`config.mk`:
```
export PLATFORM = asap7
export DESIGN_NAME = aucohl_pwm_gate_drv
export DESIGN_NICKNAME = d
export VERILOG_FILES = /design/src/rtl/aucohl_pwm_gate_drv.sv
export SDC_FILE = /design/constraint.sdc
export NUM_CORES = 1
export LEC_CHECK = 0
export BUFFER_PORTS_ARGS = -buffer_cell BUFx3_ASAP7_75t_R
export CAP_MARGIN = 25
export CELL_PAD_IN_SITES_DETAIL_PLACEMENT = 1
export CELL_PAD_IN_SITES_GLOBAL_PLACEMENT = 1
export CORE_ASPECT_RATIO = 1.5
export CORE_MARGIN = 1
export CORE_UTILIZATION = 30
export CORNER = TC
export CTS_BUF_LIST = BUFx8_ASAP7_75t_R
export CTS_CLUSTER_SIZE = 12
export DETAILED_ROUTE_END_ITERATION = 6
export GPL_ROUTABILITY_DRIVEN = 0
export PLACE_DENSITY_LB_ADDON = 0.1
export REMOVE_ABC_BUFFERS = 1
export SLEW_MARGIN = 20
export SYNTH_ARGS = -nofsm -noshare
export SYNTH_HDL_FRONTEND = slang
export SYNTH_SLANG_ARGS = --single-unit
export TNS_END_PERCENT = 20
```
`constraint.sdc`:
```
# times in ps, capacitances in fF
create_clock -name clk -period 240 [get_ports clk]
set_input_delay 12 -clock clk [delete_from_list [all_inputs] [get_ports clk]]
set_output_delay 12 -clock clk [all_outputs]
set_load 3 [all_outputs]
```
`src/rtl/aucohl_pwm_gate_drv.sv`:
```
// Complementary high-side/low-side gate driver with programmable dead time
// and a filtered, latched fault trip that forces both drives off.
module aucohl_pwm_gate_drv #(
    parameter int DT_W    = 8,
    parameter int FLT_LEN = 4
) (
    input  logic            clk,
    input  logic            rst,
    input  logic            en,
    input  logic            pwm_in,
    input  logic [DT_W-1:0] dt,
    input  logic            flt_in,
    input  logic            flt_pol,
    input  logic            flt_clr,
    output logic            hs_out,
    output logic            ls_out,
    output logic            flt_trip,
    output logic            flt_raw,
    output logic [2:0]      dbg_state_o
);

    localparam int FC_W = $clog2(FLT_LEN + 1);
    localparam logic [FC_W-1:0] FLT_MAX = FC_W'(FLT_LEN);

    typedef enum logic [2:0] {
        S_OFF   = 3'd0,
        S_DT_HI = 3'd1,
        S_HIGH  = 3'd2,
        S_DT_LO = 3'd3,
        S_LOW   = 3'd4
    } state_e;

    // ------------------------------------------------------------------
    // Fault path: normalise polarity, synchronise, filter, latch.
    // ------------------------------------------------------------------
    logic            flt_act;
    logic            sync1_q, sync2_q;
    logic [FC_W-1:0] fcnt_q, fcnt_d;
    logic            raw_q;
    logic            trip_q, trip_d;
    logic            trip_set;

    assign flt_act = flt_in ^ ~flt_pol;

    always_comb begin
        fcnt_d = '0;
        if (sync2_q) begin
            fcnt_d = (fcnt_q == FLT_MAX) ? fcnt_q : fcnt_q + FC_W'(1);
        end
    end

    assign trip_set = (fcnt_d == FLT_MAX);

    // Set dominates clear, and a clear is refused while the filtered fault is still up.
    always_comb begin
        trip_d = trip_q;
        if (trip_set) begin
            trip_d = 1'b1;
        end else if (flt_clr && !raw_q) begin
            trip_d = 1'b0;
        end
    end

    always_ff @(posedge clk) begin
        if (rst) begin
            sync1_q <= 1'b0;
            sync2_q <= 1'b0;
            fcnt_q  <= '0;
            raw_q   <= 1'b0;
            trip_q  <= 1'b0;
        end else begin
            sync1_q <= flt_act;
            sync2_q <= sync1_q;
            fcnt_q  <= fcnt_d;
            raw_q   <= trip_set;
            trip_q  <= trip_d;
        end
    end

    // ------------------------------------------------------------------
    // Drive FSM with registered outputs.
    // ------------------------------------------------------------------
    state_e          state_q;
    logic [DT_W-1:0] dcnt_q;
    logic            hs_q, ls_q;
    logic            force_off;

    assign force_off = !en || trip_q || trip_set;

    always_ff @(posedge clk) begin
        if (rst) begin
            state_q <= S_OFF;
            dcnt_q  <= '0;
            hs_q    <= 1'b0;
            ls_q    <= 1'b0;
        end else if (force_off) begin
            state_q <= S_OFF;
            dcnt_q  <= '0;
            hs_q    <= 1'b0;
            ls_q    <= 1'b0;
        end else begin
            case (state_q)
                S_OFF: begin
                    // Start-up holds a full dt after the leaving edge.
                    dcnt_q  <= dt;
                    hs_q    <= 1'b0;
                    ls_q    <= 1'b0;
                    state_q <= pwm_in ? S_DT_HI : S_DT_LO;
                end
                S_LOW: begin
                    if (pwm_in) begin
                        ls_q <= 1'b0;
                        if (dt == '0) begin
                            hs_q    <= 1'b1;
                            state_q <= S_HIGH;
                        end else begin
                            dcnt_q  <= dt - DT_W'(1);
                            state_q <= S_DT_HI;
                        end
                    end
                end
                S_HIGH: begin
                    if (!pwm_in) begin
                        hs_q <= 1'b0;
                        if (dt == '0) begin
                            ls_q    <= 1'b1;
                            state_q <= S_LOW;
                        end else begin
                            dcnt_q  <= dt - DT_W'(1);
                            state_q <= S_DT_LO;
                        end
                    end
                end
                S_DT_HI: begin
                    if (!pwm_in) begin
                        dcnt_q  <= '0;
                        ls_q    <= 1'b1;
                        state_q <= S_LOW;
                    end else if (dcnt_q == '0) begin
                        hs_q    <= 1'b1;
                        state_q <= S_HIGH;
                    end else begin
                        dcnt_q <= dcnt_q - DT_W'(1);
                    end
                end
                S_DT_LO: begin
                    if (pwm_in) begin
                        dcnt_q  <= '0;
                        hs_q    <= 1'b1;
                        state_q <= S_HIGH;
                    end else if (dcnt_q == '0) begin
                        ls_q    <= 1'b1;
                        state_q <= S_LOW;
                    end else begin
                        dcnt_q <= dcnt_q - DT_W'(1);
                    end
                end
                default: begin
                    state_q <= S_OFF;
                    dcnt_q  <= '0;
                    hs_q    <= 1'b0;
                    ls_q    <= 1'b0;
                end
            endcase
        end
    end

    assign hs_out      = hs_q;
    assign ls_out      = ls_q;
    assign flt_trip    = trip_q;
    assign flt_raw     = raw_q;
    assign dbg_state_o = state_q;

endmodule

```
==> report_table.html, run 1 <==
<table>
<tr><th>Metric</th><th>Value</th></tr>
<tr><th colspan="2">Timing</th></tr>
<tr><td>Unrepaired setup endpoints after global routing</td><td>yes</td></tr>
<tr><td>Pins over their slew limit</td><td>0</td></tr>
<tr><td>Worst-case headroom to the max-slew limit</td><td>79.0%</td></tr>
<tr><td>Setup total negative slack</td><td>-23.3 ps</td></tr>
<tr><td>Tmin final</td><td>244 ps</td></tr>
<tr><td>Total of endpoints with negative setup slack in the final report</td><td>7</td></tr>
<tr><td>Setup skew after layout</td><td>around 1.8 ps</td></tr>
<tr><td>Worst Tran Pin Value</td><td>between 60 and 70 ps</td></tr>
<tr><td>Hold Slack</td><td>~8.5 ps</td></tr>
<tr><td>Endpoints failing hold</td><td>0</td></tr>
<tr><td>Setup WS post-layout</td><td>-4.10 ps</td></tr>
<tr><td>Tcrit/Tclk final</td><td>102%</td></tr>
<tr><td>Peak clock frequency supported by timing</td><td>just over 4 GHz</td></tr>
<tr><th colspan="2">Critical path</th></tr>
<tr><td>Cell-by-cell trace of the critical path</td><td>BUFx3, NAND2x2, OR3x1, AO31x2, AND3x2, AO32x1</td></tr>
<tr><td>Launch point of the worst reg-to-reg path</td><td>dbg_state_o[1]$_SDFFE_PP0P_</td></tr>
<tr><td>CP Max Fanout</td><td>6</td></tr>
<tr><td>R2R cell count</td><td>6</td></tr>
<tr><td>Critical path launch point type</td><td>flop</td></tr>
<tr><td>R2r setup slk</td><td>-4 ps</td></tr>
<tr><td>Slowest cell on the critical path</td><td>DFFHQNx1</td></tr>
<tr><td>CP Data Arrival Time</td><td>about 280 ps</td></tr>
<tr><td>Worst r2r dst</td><td>dcnt_q[4]$_SDFFE_PP0P_</td></tr>
<tr><td>Setup CP Type</td><td>flop to flop</td></tr>
<tr><td>Data required, critical path</td><td>between 200 and 300 ps</td></tr>
<tr><td>Peak per-stage delay on the critical path</td><td>a little under 70 ps</td></tr>
<tr><td>Type of destination of the critical path</td><td>flop</td></tr>
<tr><th colspan="2">Hold path</th></tr>
<tr><td>Worst Hold Path EP</td><td>dcnt_q[7]$_SDFFE_PP0P_</td></tr>
<tr><td>Cells on Worst Hold Path</td><td>3</td></tr>
<tr><td>HP Class</td><td>primary input to flop</td></tr>
<tr><td>Startpoint of the most critical hold path</td><td>dt[7]</td></tr>
<tr><th colspan="2">Drt</th></tr>
<tr><td>DRT antenna net count</td><td>0</td></tr>
<tr><td>Post-detailed-route via-to-cell ratio</td><td>between 6 and 7</td></tr>
<tr><td>Post-detailed-routing wire length</td><td>612 microns</td></tr>
<tr><td>Total number of vias</td><td>approximately 1900</td></tr>
<tr><td>Post-detailed-route DRC marker count</td><td>0</td></tr>
<tr><td>Iteration-0 DRC count of the detailed router</td><td>34</td></tr>
<tr><td>Number of search-and-repair iterations in the first detailed-routing pass</td><td>2</td></tr>
<tr><td>DR WL/cell</td><td>~2.0 microns</td></tr>
<tr><th colspan="2">Yosys</th></tr>
<tr><td>Count leader, synth</td><td>INVx1</td></tr>
<tr><td>Average size of a mapped cell</td><td>0.119 sq um</td></tr>
<tr><td>Primary FF master, synth</td><td>DFFHQNx1</td></tr>
<tr><td>Synthesized flop and latch total</td><td>20</td></tr>
<tr><td>Share of flip-flops with an asynchronous set or reset</td><td>0%</td></tr>
<tr><td>Summed instance area of the synthesized netlist</td><td>roughly 21 sq um</td></tr>
<tr><td>Count of warnings emitted by yosys</td><td>1</td></tr>
<tr><td>Area fraction of the dominant cell type after synthesis</td><td>between 20% and 30%</td></tr>
<tr><td>Most area-consuming cells after synthesis</td><td>DFFHQNx1 (28%), AO21x1 (6.8%), AND3x1 (6.4%)</td></tr>
<tr><td>Leading area contributor after synthesis</td><td>DFFHQNx1</td></tr>
<tr><td>Post-Synthesis Cells</td><td>roughly 170</td></tr>
<tr><td>Number of distinct library cells after synthesis</td><td>34</td></tr>
<tr><td>Fraction of the yosys area taken by sequential cells</td><td>between 20 and 30%</td></tr>
<tr><td>Top cells by instance count after synthesis</td><td>INVx1 (25), DFFHQNx1 (20), AO21x1 (16)</td></tr>
<tr><th colspan="2">Clock tree</th></tr>
<tr><td>Clock latency reported for the late side of the worst-skew pair</td><td>roughly 45 ps</td></tr>
<tr><td>Maximum number of buffers from clock root to sink</td><td>2</td></tr>
<tr><td>CTS HTree Levels</td><td>1</td></tr>
<tr><td>Clock tree sinks</td><td>20</td></tr>
<tr><td>Clk root buf</td><td>BUFx8</td></tr>
<tr><td>CTS tree</td><td>built</td></tr>
<tr><td>Number of buffers added by the clock tree synthesis step</td><td>3</td></tr>
<tr><td>Clock-pin slew reported for the worst setup and hold paths after clock tree synthesis</td><td>~16 ps</td></tr>
<tr><th colspan="2">Finish</th></tr>
<tr><td>Utilization after layout</td><td>between 40% and 50%</td></tr>
<tr><td>Fraction of layout instances using a drive strength above 1</td><td>43.6%</td></tr>
<tr><td>Final Non-Filler Cells</td><td>roughly 300</td></tr>
<tr><td>Inserted Diodes</td><td>0</td></tr>
<tr><td>P&amp;R area growth vs syn</td><td>39.9%</td></tr>
<tr><td># nets final</td><td>about 250</td></tr>
<tr><td>Post-Layout Inst Area</td><td>28.9 sq um</td></tr>
<tr><th colspan="2">Place</th></tr>
<tr><td>Post-DP Area</td><td>between 20 and 30 sq um</td></tr>
<tr><td>Half-perimeter wire length of the detailed placement result</td><td>472 microns</td></tr>
<tr><td>Number of buffers added on ports</td><td>21</td></tr>
<tr><td>DP Cell Count</td><td>approximately 300</td></tr>
<tr><th colspan="2">Pwr</th></tr>
<tr><td>Part of the total power dissipated in the clock network</td><td>around a quarter</td></tr>
<tr><td>Cell leakage power</td><td>about 28 nW</td></tr>
<tr><td>Peak VDD IR</td><td>roughly 2.5 mV</td></tr>
<tr><td>Switching part of the total</td><td>a little under a third</td></tr>
<tr><td>Reg power frac</td><td>between 30% and 40%</td></tr>
<tr><td>Power dissipated by switching net loads</td><td>0.0961 mW</td></tr>
<tr><td>Internal</td><td>approximately 0.22 mW</td></tr>
<tr><td>Relative contribution of combinational cells to total power</td><td>40.9%</td></tr>
<tr><td>Areal power density over the cells</td><td>about 11000 nW/um^2</td></tr>
<tr><th colspan="2">Die</th></tr>
<tr><td>Initial standard-cell utilization of the core</td><td>a little under a third</td></tr>
<tr><td>Row Count</td><td>37</td></tr>
<tr><td>Die boundary height</td><td>~12 microns</td></tr>
<tr><td>Horizontal extent of the die</td><td>approximately 9 microns</td></tr>
<tr><td>Placeable core region</td><td>approximately 67 sq um</td></tr>
<tr><td>Full die area</td><td>107 sq um</td></tr>
<tr><td>Num ports</td><td>22</td></tr>
<tr><th colspan="2">Global route</th></tr>
<tr><td>Aggregate global routing overflow</td><td>0</td></tr>
<tr><td>First-pass GRT wire length</td><td>956 microns</td></tr>
<tr><td>GRT Total Usage</td><td>under 10%</td></tr>
<tr><td>Pin count of the biggest net entering global routing</td><td>14</td></tr>
<tr><td>Number of global-route vias before repair</td><td>between 2000 and 2500</td></tr>
<tr><th colspan="2">Status</th></tr>
<tr><td>Failing checks</td><td>setup timing</td></tr>
<tr><td>Status</td><td>finished, violations left</td></tr>
<tr><th colspan="2">Run</th></tr>
<tr><td>Max cap viols</td><td>0</td></tr>
</table>
-- cell type report --
type	instances	area, sq um
well taps	74	2.16
fillers	459	38.0
flip-flops and latches	20	5.83
clock buffers	3	0.525
repair buffers	64	5.83
multi-input cells	122	13.4
inverters	25	1.09
-- cells by family (layout without fill, tap and decap cells) --
family	after synthesis	in the layout	synth area share (%)
fa+ha+maj	1	1	0.636
flops	20	20	28.3
xor+xnor	6	6	4.73
simple gates	62	62	27.7
compound gates	52	53	29.8
buf+inv	33	92	8.83
-- timing repair --
action | CTS | global route
cloned | 1 | 0
hold buffers | 4 | 0
gates resized for setup | 10 | 2
pin swaps | 8 | 7
hold endpoints to repair | 4 | 0
endpoints found under the setup margin | 12 | 12
setup buffers | 5 | 0
-- sequential cells by signal (all words and copies together), names as in the netlist --
register     cells
dcnt_q           8
hs_out           1
sync1_q          1
flt_trip         1
flt_raw          1
fcnt_q           3
ls_out           1
dbg_state_o      3
sync2_q          1
-- per-layer routing --
layer / track usage (%) / wire (microns) / up-vias
M7: 0 / 0 / -
M6: 0 / 0 / 0
M5: 2.80 / 26 / 0
M2: 11.4 / 190 / 1044
M4: 1.62 / 26 / 19
M3: 18.8 / 369 / 61
M1: - / - / 752
-- cells in the final DEF (no fill, tap or decap), drive strengths merged, types with 5 or more instances in the layout --
cell	synthesis	final
AND2	10	10
DFFHQN	20	20
NAND2	10	10
AND4	7	7
BUF	8	67
NOR2	7	7
OR3	6	6
AO32	11	11
AND3	15	15
INV	25	25
AO21	16	16
OAI21	5	5
-- worst max-delay path: cells and delay by family (launching register included) --
kind,cells,cell delay [ps]
AND/OR/NAND/NOR,3,79
flip-flops,1,67
AO/OA/AOI/OAI,2,54
buffers and inverters,1,31
-- worst max path at each step --
stage               slack [ps]  depth (start not counted)                        start                      to
floorplan                  -58                          5  dbg_state_o[0]$_SDFFE_PP0P_  dcnt_q[0]$_SDFFE_PP0P_
global placement           -17                          6  dbg_state_o[1]$_SDFFE_PP0P_  dcnt_q[2]$_SDFFE_PP0P_
detailed placement         -21                          6  dbg_state_o[1]$_SDFFE_PP0P_  dcnt_q[4]$_SDFFE_PP0P_
CTS                         -4                          6  dbg_state_o[2]$_SDFFE_PP0P_     ls_out$_SDFFE_PP0P_
global route                -8                          6  dbg_state_o[2]$_SDFFE_PP0P_     ls_out$_SDFFE_PP0P_
finish                      -4                          6  dbg_state_o[1]$_SDFFE_PP0P_  dcnt_q[4]$_SDFFE_PP0P_
-- metrics by stage --
stage | setup slack [ps] | power [mW]
final | -4.10 | 0.315
after global routing | -8.18 | 0.324
after CTS | -3.55 | 0.315
after detailed placement | -21.3 | 0.232
after global placement | -17.0 | 0.231
after floorplan | -58.2 | 0.185
-- power groups by stage --
stage | registers, mW | logic (mW) | clock network (mW)
finish | 0.110 | 0.129 | 0.0757
CTS | 0.110 | 0.127 | 0.0771
global placement | 0.113 | 0.117 | 0
global route | 0.111 | 0.134 | 0.0797
detailed placement | 0.113 | 0.118 | 0
floorplan | 0.117 | 0.0684 | 0
Power figures use the tool's default switching activity.
==> inputs of run 2 (changes only) <==
--- a/config.mk
+++ b/config.mk
@@ -13,10 +13,11 @@
 export CORE_MARGIN = 1
 export CORE_UTILIZATION = 30
 export CORNER = TC
-export CTS_BUF_LIST = BUFx8_ASAP7_75t_R
+export CTS_BUF_LIST = BUFx2_ASAP7_75t_R
 export CTS_CLUSTER_SIZE = 12
 export DETAILED_ROUTE_END_ITERATION = 6
 export GPL_ROUTABILITY_DRIVEN = 0
+export HOLD_SLACK_MARGIN = 3.0
 export PLACE_DENSITY_LB_ADDON = 0.1
 export REMOVE_ABC_BUFFERS = 1
 export SLEW_MARGIN = 20
==> run 2 against run 1 <==
The run still ends with setup timing unresolved. Sequential power about the same. Register-to-register slack worse by 9 ps. Combinational power about the same.
==> report_table.html, run 2 (same netlist as run 1, synthesis figures left out) <==
<table>
<tr><th>Metric</th><th>Value</th></tr>
<tr><th colspan="2">Status</th></tr>
<tr><td>Status</td><td>finished, violations left</td></tr>
<tr><td>Failing checks</td><td>setup timing</td></tr>
<tr><th colspan="2">Critical path</th></tr>
<tr><td>Data required, critical path</td><td>278 ps (+5 ps)</td></tr>
<tr><td>Cell-by-cell trace of the critical path</td><td>BUFx3, BUFx6f, OR3x1, NAND2x1, OA31x2, OA21x2</td></tr>
<tr><td>CP Max Fanout</td><td>4 (-2)</td></tr>
<tr><td>R2r setup slk</td><td>-13 ps (-9 ps)</td></tr>
<tr><td>Peak per-stage delay on the critical path</td><td>73 ps (+6 ps)</td></tr>
<tr><td>Slowest cell on the critical path</td><td>DFFHQNx1</td></tr>
<tr><td>Start point of the critical path</td><td>dbg_state_o[2]$_SDFFE_PP0P_</td></tr>
<tr><td>Setup CP Type</td><td>flop to flop</td></tr>
<tr><td>Critical path launch point type</td><td>flop</td></tr>
<tr><td>CP Data Arrival Time</td><td>291 ps (+13 ps)</td></tr>
<tr><td>Launch point of the worst reg-to-reg path</td><td>dbg_state_o[2]$_SDFFE_PP0P_</td></tr>
<tr><td>Type of destination of the critical path</td><td>flop</td></tr>
<tr><td>CP bufs+invs</td><td>2 (+1)</td></tr>
<tr><td>Worst path top cell family by delay</td><td>flip-flops</td></tr>
<tr><th colspan="2">Die</th></tr>
<tr><td>Horizontal extent of the die</td><td>8.77 microns (unchanged)</td></tr>
<tr><td>Initial standard-cell utilization of the core</td><td>30.8% (unchanged)</td></tr>
<tr><td>Row Count</td><td>37 (unchanged)</td></tr>
<tr><td>Num ports</td><td>22 (unchanged)</td></tr>
<tr><td>Die boundary height</td><td>12.2 microns (unchanged)</td></tr>
<tr><td>Full die area</td><td>107 sq um (unchanged)</td></tr>
<tr><td>Placeable core region</td><td>66.9 sq um (unchanged)</td></tr>
<tr><th colspan="2">Drt</th></tr>
<tr><td>Post-detailed-routing wire length</td><td>608 microns (-0.65%)</td></tr>
<tr><td>Post-detailed-route via-to-cell ratio</td><td>6.04 (-0.87%)</td></tr>
<tr><td>Iteration-0 DRC count of the detailed router</td><td>28 (-18%)</td></tr>
<tr><td>DRT antenna net count</td><td>0 (unchanged)</td></tr>
<tr><td>Number of search-and-repair iterations in the first detailed-routing pass</td><td>2 (unchanged)</td></tr>
<tr><td>Post-detailed-route DRC marker count</td><td>0 (unchanged)</td></tr>
<tr><td>Total number of vias</td><td>1896 (+1.1%)</td></tr>
<tr><td>DR WL/cell</td><td>1.94 microns (-2.6%)</td></tr>
<tr><th colspan="2">Timing</th></tr>
<tr><td>Worst-case headroom to the max-slew limit</td><td>79.6% (+0.63 points)</td></tr>
<tr><td>Tmin final</td><td>253 ps (+8.56 ps)</td></tr>
<tr><td>Unrepaired setup endpoints after global routing</td><td>yes</td></tr>
<tr><td>Pins over their slew limit</td><td>0 (unchanged)</td></tr>
<tr><td>Setup skew after layout</td><td>4.98 ps (+3.21 ps)</td></tr>
<tr><td>Endpoints failing hold</td><td>0 (unchanged)</td></tr>
<tr><td>Tcrit/Tclk final</td><td>105% (+3.6 points)</td></tr>
<tr><td>Worst Tran Pin Value</td><td>65.1 ps (-2.01 ps)</td></tr>
<tr><td>Peak clock frequency supported by timing</td><td>3.96 GHz (-3.4%)</td></tr>
<tr><td>Setup WS post-layout</td><td>-12.7 ps (-8.56 ps)</td></tr>
<tr><td>Total of endpoints with negative setup slack in the final report</td><td>11 (+4)</td></tr>
<tr><td>Setup total negative slack</td><td>-73.0 ps (-49.7 ps)</td></tr>
<tr><th colspan="2">Finish</th></tr>
<tr><td>Fill cell count</td><td>466 (+1.5%)</td></tr>
<tr><td>Highest-count cells in the layout ignoring fill and taps</td><td>BUFx3 (57), INVx1 (25), DFFHQNx1 (20)</td></tr>
<tr><td>Final Non-Filler Cells</td><td>314 (+1.9%)</td></tr>
<tr><td>Post-Layout Inst Area</td><td>29.0 sq um (+0.40%)</td></tr>
<tr><td>Fraction of layout instances using a drive strength above 1</td><td>45.0% (+1.4 points)</td></tr>
<tr><td>Most common cell after layout, fill and taps aside</td><td>BUFx3</td></tr>
<tr><td>Largest register by flop count</td><td>dcnt_q</td></tr>
<tr><td>Number of flip-flops in the largest register</td><td>8 (unchanged)</td></tr>
<tr><td>P&amp;R area growth vs syn</td><td>40.5%</td></tr>
<tr><td># nets final</td><td>257 (+2.4%)</td></tr>
<tr><td>Inserted Diodes</td><td>0 (unchanged)</td></tr>
<tr><td>Utilization after layout</td><td>43.3% (+0.17 points)</td></tr>
<tr><th colspan="2">Pwr</th></tr>
<tr><td>Cell leakage power</td><td>28.2 nW (-0.51%)</td></tr>
<tr><td>Areal power density over the cells</td><td>9800 nW/um^2 (-10%)</td></tr>
<tr><td>Peak VDD IR</td><td>1.91 mV (-25%)</td></tr>
<tr><td>Overall power after layout</td><td>0.284 mW (-9.7%)</td></tr>
<tr><th colspan="2">Hold path</th></tr>
<tr><td>HP Class</td><td>primary input to flop</td></tr>
<tr><td>Startpoint of the most critical hold path</td><td>dt[5]</td></tr>
<tr><th colspan="2">Clock tree</th></tr>
<tr><td>Clk root buf</td><td>BUFx2</td></tr>
<tr><td>Clock tree sinks</td><td>20 (unchanged)</td></tr>
<tr><td>Clock latency reported for the late side of the worst-skew pair</td><td>49 ps (+4 ps)</td></tr>
<tr><td>CTS HTree Levels</td><td>1 (unchanged)</td></tr>
<tr><td>Clock-pin slew reported for the worst setup and hold paths after clock tree synthesis</td><td>39 ps (+23 ps)</td></tr>
<tr><td>Number of buffers added by the clock tree synthesis step</td><td>3 (unchanged)</td></tr>
<tr><td>Maximum number of buffers from clock root to sink</td><td>2 (unchanged)</td></tr>
<tr><td>CTS tree</td><td>built</td></tr>
<tr><th colspan="2">Place</th></tr>
<tr><td>Number of buffers added on ports</td><td>21 (unchanged)</td></tr>
<tr><td>DP Cell Count</td><td>295 (unchanged)</td></tr>
<tr><td>Post-DP Area</td><td>27.0 sq um (unchanged)</td></tr>
<tr><td>Half-perimeter wire length of the detailed placement result</td><td>472 microns (unchanged)</td></tr>
<tr><th colspan="2">Global route</th></tr>
<tr><td>GRT Total Usage</td><td>7.24% (-0.041 points)</td></tr>
<tr><td>Aggregate global routing overflow</td><td>0 (unchanged)</td></tr>
<tr><td>Pin count of the biggest net entering global routing</td><td>14 (unchanged)</td></tr>
<tr><td>Number of global-route vias before repair</td><td>2031 (+0.30%)</td></tr>
<tr><td>First-pass GRT wire length</td><td>959 microns (+0.31%)</td></tr>
<tr><th colspan="2">Run</th></tr>
<tr><td>Max cap viols</td><td>0 (unchanged)</td></tr>
</table>
-- run 2: changes by cell type in the layout (fill, tap and decap cells not counted), sizes merged --
cell / change
BUF: +6
-- run 2: layout make-up --
cell class                 instances  area [sq um]  share of cell area [%]
sequential                        20          5.83                    20.1
multi-input combinational        122          13.5                    46.5
clock buffer                       3         0.219                   0.755
tap                               74          2.16                    7.44
inverter                          25          1.09                    3.77
timing repair buffer              70          6.20                    21.4
-- run 2: metrics by stage --
stage,setup slack (ps),hold slack (ps)
after CTS,-8.86,4.34
after floorplan,-58.2,6.71
after detailed placement,-21.3,28.3
after global routing,-15.2,3.16
final,-12.7,5.02
after global placement,-17.0,27.3
-- run 2: path summary, 6_finish.rpt --
path | end | cells after the start
worst min register to register | sync2_q$_SDFF_PP0_ | 1
worst max-delay path | ls_out$_SDFFE_PP0P_ | 6
worst max register to register | ls_out$_SDFFE_PP0P_ | 6
worst min-delay path | dcnt_q[5]$_SDFFE_PP0P_ | 3
-- run 2: layer usage --
layer | part of all wire, % | track usage (%) | wire [microns]
M2 | 31 | 11.5 | 190
M3 | 61 | 18.8 | 370
M4 | 4.1 | 1.66 | 25
M5 | 3.6 | 2.40 | 22
M6 | 0 | 0 | 0
M7 | 0 | 0 | 0
-- run 2: repair_timing --
item	in CTS	in global routing
gates resized for setup	7	4
setup buffers	4	2
pin swaps	7	8
hold endpoints to repair	7	0
cloned	1	0
setup endpoints to repair	13	13
hold buffers	9	0
-- run 2: tightest hold or removal path: stages --
cell,delay (ps)
BUFx3,16
AO221x1,25
AO32x1,20
-- run 2: report_power, final --
group | switching (mW) | internal [mW] | total [mW]
combinational | 0.0595 | 0.0698 | 0.129
clock | 0.0325 | 0.0131 | 0.0456
sequential | 0.00377 | 0.105 | 0.109
==> inputs of run 3 (changes only) <==
--- a/config.mk
+++ b/config.mk
@@ -7,8 +7,6 @@
 export LEC_CHECK = 0
 export BUFFER_PORTS_ARGS = -buffer_cell BUFx3_ASAP7_75t_R
 export CAP_MARGIN = 25
-export CELL_PAD_IN_SITES_DETAIL_PLACEMENT = 1
-export CELL_PAD_IN_SITES_GLOBAL_PLACEMENT = 1
 export CORE_ASPECT_RATIO = 1.5
 export CORE_MARGIN = 1
 export CORE_UTILIZATION = 30
==> run 3 against run 2 <==
The run still ends with setup timing unresolved. Clock power rose by 4%. Combinational power fell by 5%. Clock skew fell by 0.93 ps. Die area did not move. Global-route usage fell by 0.79 points. Register-to-register slack improved by 4 ps. Power fell by 1.8%.
==> report_table.html, run 3 (same netlist as run 1, synthesis figures left out) <==
<table>
<tr><th>Metric</th><th>Value</th></tr>
<tr><th colspan="2">Drt</th></tr>
<tr><td>Length of routed M3 wiring</td><td>328 microns (-11%)</td></tr>
<tr><td>Total number of vias</td><td>1916 (+1.1%)</td></tr>
<tr><td>Post-detailed-routing wire length</td><td>556 microns (-8.6%)</td></tr>
<tr><td>M2 Wirelength</td><td>183 microns (-3.7%)</td></tr>
<tr><td>Number of search-and-repair iterations in the first detailed-routing pass</td><td>3 (+1)</td></tr>
<tr><td>DR WL/cell</td><td>1.79 microns (-7.4%)</td></tr>
<tr><td>DRT antenna net count</td><td>0 (unchanged)</td></tr>
<tr><td>Iteration-0 DRC count of the detailed router</td><td>24 (-14%)</td></tr>
<tr><td>Post-detailed-route DRC marker count</td><td>0 (unchanged)</td></tr>
<tr><td>Routed length on M4</td><td>31 microns (+24%)</td></tr>
<tr><td>Post-detailed-route via-to-cell ratio</td><td>6.18 (+2.4%)</td></tr>
<tr><th colspan="2">Die</th></tr>
<tr><td>Num ports</td><td>22 (unchanged)</td></tr>
<tr><td>Initial standard-cell utilization of the core</td><td>30.8% (unchanged)</td></tr>
<tr><td>Full die area</td><td>107 sq um (unchanged)</td></tr>
<tr><td>Horizontal extent of the die</td><td>8.77 microns (unchanged)</td></tr>
<tr><td>Row Count</td><td>37 (unchanged)</td></tr>
<tr><td>Die boundary height</td><td>12.2 microns (unchanged)</td></tr>
<tr><td>Placeable core region</td><td>66.9 sq um (unchanged)</td></tr>
<tr><th colspan="2">Finish</th></tr>
<tr><td>Utilization after layout</td><td>42.7% (-0.63 points)</td></tr>
<tr><td>P&amp;R area growth vs syn</td><td>38.4%</td></tr>
<tr><td>Final Non-Filler Cells</td><td>310 (-1.3%)</td></tr>
<tr><td>Largest register by flop count</td><td>dcnt_q</td></tr>
<tr><td>Fill cell count</td><td>369 (-21%)</td></tr>
<tr><td>Post-Layout Inst Area</td><td>28.6 sq um (-1.5%)</td></tr>
<tr><td>Most common cell after layout, fill and taps aside</td><td>BUFx3</td></tr>
<tr><td>Highest-count cells in the layout ignoring fill and taps</td><td>BUFx3 (52), INVx1 (25), DFFHQNx1 (20)</td></tr>
<tr><td>Number of flip-flops in the largest register</td><td>8 (unchanged)</td></tr>
<tr><td># nets final</td><td>252 (-1.9%)</td></tr>
<tr><td>Fraction of layout instances using a drive strength above 1</td><td>43.6% (-1.4 points)</td></tr>
<tr><td>Inserted Diodes</td><td>0 (unchanged)</td></tr>
<tr><th colspan="2">Critical path</th></tr>
<tr><td>Cell-by-cell trace of the critical path</td><td>XNOR2x2, AND3x1, BUFx3, AND3x1, AO221x1, AO32x1</td></tr>
<tr><td>CP bufs+invs</td><td>1 (-1)</td></tr>
<tr><td>Setup CP Type</td><td>flop to flop</td></tr>
<tr><td>Worst path top cell family by delay</td><td>flip-flops</td></tr>
<tr><td>Data required, critical path</td><td>276 ps (-2 ps)</td></tr>
<tr><td>CP Max Fanout</td><td>5 (+1)</td></tr>
<tr><td>Critical path launch point type</td><td>flop</td></tr>
<tr><td>Peak per-stage delay on the critical path</td><td>74 ps (about the same)</td></tr>
<tr><td>Type of destination of the critical path</td><td>flop</td></tr>
<tr><td>CP Data Arrival Time</td><td>285 ps (-5 ps)</td></tr>
<tr><td>Launch point of the worst reg-to-reg path</td><td>dbg_state_o[1]$_SDFFE_PP0P_</td></tr>
<tr><td>Worst r2r dst</td><td>dcnt_q[3]$_SDFFE_PP0P_</td></tr>
<tr><td>R2R cell count</td><td>6 (unchanged)</td></tr>
<tr><td>R2r setup slk</td><td>-9 ps (+4 ps)</td></tr>
<tr><td>Slowest cell on the critical path</td><td>DFFHQNx1</td></tr>
<tr><td>Most frequent cell on the critical path</td><td>AND3x1</td></tr>
<tr><th colspan="2">Timing</th></tr>
<tr><td>Endpoints failing hold</td><td>0 (unchanged)</td></tr>
<tr><td>Tcrit/Tclk final</td><td>104% (-1.6 points)</td></tr>
<tr><td>Setup total negative slack</td><td>-48.0 ps (+25.1 ps)</td></tr>
<tr><td>Tmin final</td><td>249 ps (-3.90 ps)</td></tr>
<tr><td>Setup skew after layout</td><td>4.06 ps (-0.926 ps)</td></tr>
<tr><td>Peak clock frequency supported by timing</td><td>4.02 GHz (+1.6%)</td></tr>
<tr><td>Unrepaired setup endpoints after global routing</td><td>yes</td></tr>
<tr><td>Pins over their slew limit</td><td>0 (unchanged)</td></tr>
<tr><td>Worst-case headroom to the max-slew limit</td><td>84.4% (+4.7 points)</td></tr>
<tr><td>Worst Tran Pin Value</td><td>49.9 ps (-15.2 ps)</td></tr>
<tr><td>Total of endpoints with negative setup slack in the final report</td><td>11 (unchanged)</td></tr>
<tr><td>Setup WS post-layout</td><td>-8.76 ps (+3.90 ps)</td></tr>
<tr><th colspan="2">Place</th></tr>
<tr><td>Worst slack at placement</td><td>-16.9 ps (+4.46 ps)</td></tr>
<tr><td>Half-perimeter wire length of the detailed placement result</td><td>426 microns (-9.7%)</td></tr>
<tr><td>Number of buffers added on ports</td><td>21 (unchanged)</td></tr>
<tr><td>DP Cell Count</td><td>291 (-1.4%)</td></tr>
<tr><td>Post-DP Area</td><td>26.6 sq um (-1.5%)</td></tr>
<tr><th colspan="2">Pwr</th></tr>
<tr><td>Areal power density over the cells</td><td>9760 nW/um^2 (-0.39%)</td></tr>
<tr><td>Relative contribution of combinational cells to total power</td><td>43.9% (-1.7 points)</td></tr>
<tr><td>Reg power frac</td><td>39.1% (+0.7 points)</td></tr>
<tr><td>Power dissipated by switching net loads</td><td>0.0950 mW (-0.83%)</td></tr>
<tr><td>Peak VDD IR</td><td>2.09 mV (+9.2%)</td></tr>
<tr><td>Part of the total power dissipated in the clock network</td><td>17.0% (+1.0 points)</td></tr>
<tr><td>Switching part of the total</td><td>34.1% (+0.35 points)</td></tr>
<tr><td>Cell leakage power</td><td>27.1 nW (-3.6%)</td></tr>
<tr><td>Internal</td><td>0.184 mW (-2.4%)</td></tr>
<tr><th colspan="2">Clock tree</th></tr>
<tr><td>Clock-pin slew reported for the worst setup and hold paths after clock tree synthesis</td><td>38 ps (about the same)</td></tr>
<tr><td>Clock latency reported for the late side of the worst-skew pair</td><td>48 ps (about the same)</td></tr>
<tr><td>Clk root buf</td><td>BUFx2</td></tr>
<tr><td>Maximum number of buffers from clock root to sink</td><td>2 (unchanged)</td></tr>
<tr><td>CTS HTree Levels</td><td>1 (unchanged)</td></tr>
<tr><td>CTS tree</td><td>built</td></tr>
<tr><td>Number of buffers added by the clock tree synthesis step</td><td>3 (unchanged)</td></tr>
<tr><td>Clock tree sinks</td><td>20 (unchanged)</td></tr>
<tr><th colspan="2">Global route</th></tr>
<tr><td>Number of global-route vias before repair</td><td>1936 (-4.7%)</td></tr>
<tr><td>Aggregate global routing overflow</td><td>0 (unchanged)</td></tr>
<tr><td>First-pass GRT wire length</td><td>880 microns (-8.2%)</td></tr>
<tr><td>Pin count of the biggest net entering global routing</td><td>14 (unchanged)</td></tr>
<tr><td>GRT Total Usage</td><td>6.44% (-0.79 points)</td></tr>
<tr><th colspan="2">Status</th></tr>
<tr><td>Status</td><td>finished, violations left</td></tr>
<tr><td>Failing checks</td><td>setup timing</td></tr>
<tr><th colspan="2">Run</th></tr>
<tr><td>Max cap viols</td><td>0 (unchanged)</td></tr>
<tr><th colspan="2">Hold path</th></tr>
<tr><td>Startpoint of the most critical hold path</td><td>dt[6]</td></tr>
<tr><td>Cells on Worst Hold Path</td><td>3 (unchanged)</td></tr>
<tr><td>Worst Hold Path EP</td><td>dcnt_q[6]$_SDFFE_PP0P_</td></tr>
<tr><td>HP Class</td><td>primary input to flop</td></tr>
</table>
[run 3: cell count changes in the layout (fill, tap and decap cells not counted), sizes merged]
| cell | delta |
|---|---|
| BUF | -5 |
| INV | +1 |
[run 3: worst max-delay path by stage]
stage,startpoint,to,slack (ps),cells past startpoint
after floorplan,dbg_state_o[0]$_SDFFE_PP0P_,dcnt_q[0]$_SDFFE_PP0P_,-58,5
after CTS,dbg_state_o[1]$_SDFFE_PP0P_,dcnt_q[3]$_SDFFE_PP0P_,-9,5
after detailed placement,dbg_state_o[1]$_SDFFE_PP0P_,dcnt_q[0]$_SDFFE_PP0P_,-17,5
final,dbg_state_o[1]$_SDFFE_PP0P_,dcnt_q[3]$_SDFFE_PP0P_,-9,6
after global placement,dbg_state_o[1]$_SDFFE_PP0P_,dcnt_q[0]$_SDFFE_PP0P_,-16,5
after global routing,dbg_state_o[1]$_SDFFE_PP0P_,dcnt_q[3]$_SDFFE_PP0P_,-17,5
[run 3: layout make-up]
class	instances	area, sq um	share of cell area, %
tap	74	2.16	7.55
inverter	25	1.09	3.83
multi-input combinational	122	13.6	47.5
clock buffer	3	0.219	0.766
timing repair buffer	65	5.64	19.8
clock inverter	1	0.0583	0.204
sequential	20	5.83	20.4
[run 3: timing repair]
item                       in CTS  in global routing
cloned                          1                  0
resized for setup               6                  2
hold endpoints to repair        9                  0
setup endpoints to repair      13                 13
pin swaps                       3                  1
hold buffers                   11                  0
setup buffers                   3                  0
[run 3: power groups by stage]
stage               sequential (mW)  combinational, mW  clock [mW]
floorplan                     0.117             0.0684           0
finish                        0.109              0.122      0.0474
CTS                           0.109              0.120      0.0476
detailed placement            0.113              0.112           0
global placement              0.113              0.112           0
global route                  0.109              0.127      0.0504
[run 3: through the flow]
stage                     power [mW]  hold WS, ps
after floorplan                0.185         6.71
after global placement         0.225         27.1
after detailed placement       0.226         27.6
after CTS                      0.277         5.14
after global routing           0.287         3.93
final                          0.279         5.94
[run 3: worst reg2reg max path, stage by stage, from the launching register on]
cell,delay [ps]
DFFHQNx1,74
XNOR2x2,37
AND3x1,30
BUFx3,23
AND3x1,25
AO221x1,21
AO32x1,26
[run 3: layer usage]
metal | global-route usage [%] | up-vias | share of wire (%)
M1 | - | 755 | -
M2 | 11.5 | 1062 | 33
M3 | 16.0 | 87 | 59
M4 | 1.35 | 12 | 5.6
M5 | 1.77 | 0 | 2.3
M6 | 0 | 0 | 0
M7 | 0 | - | 0
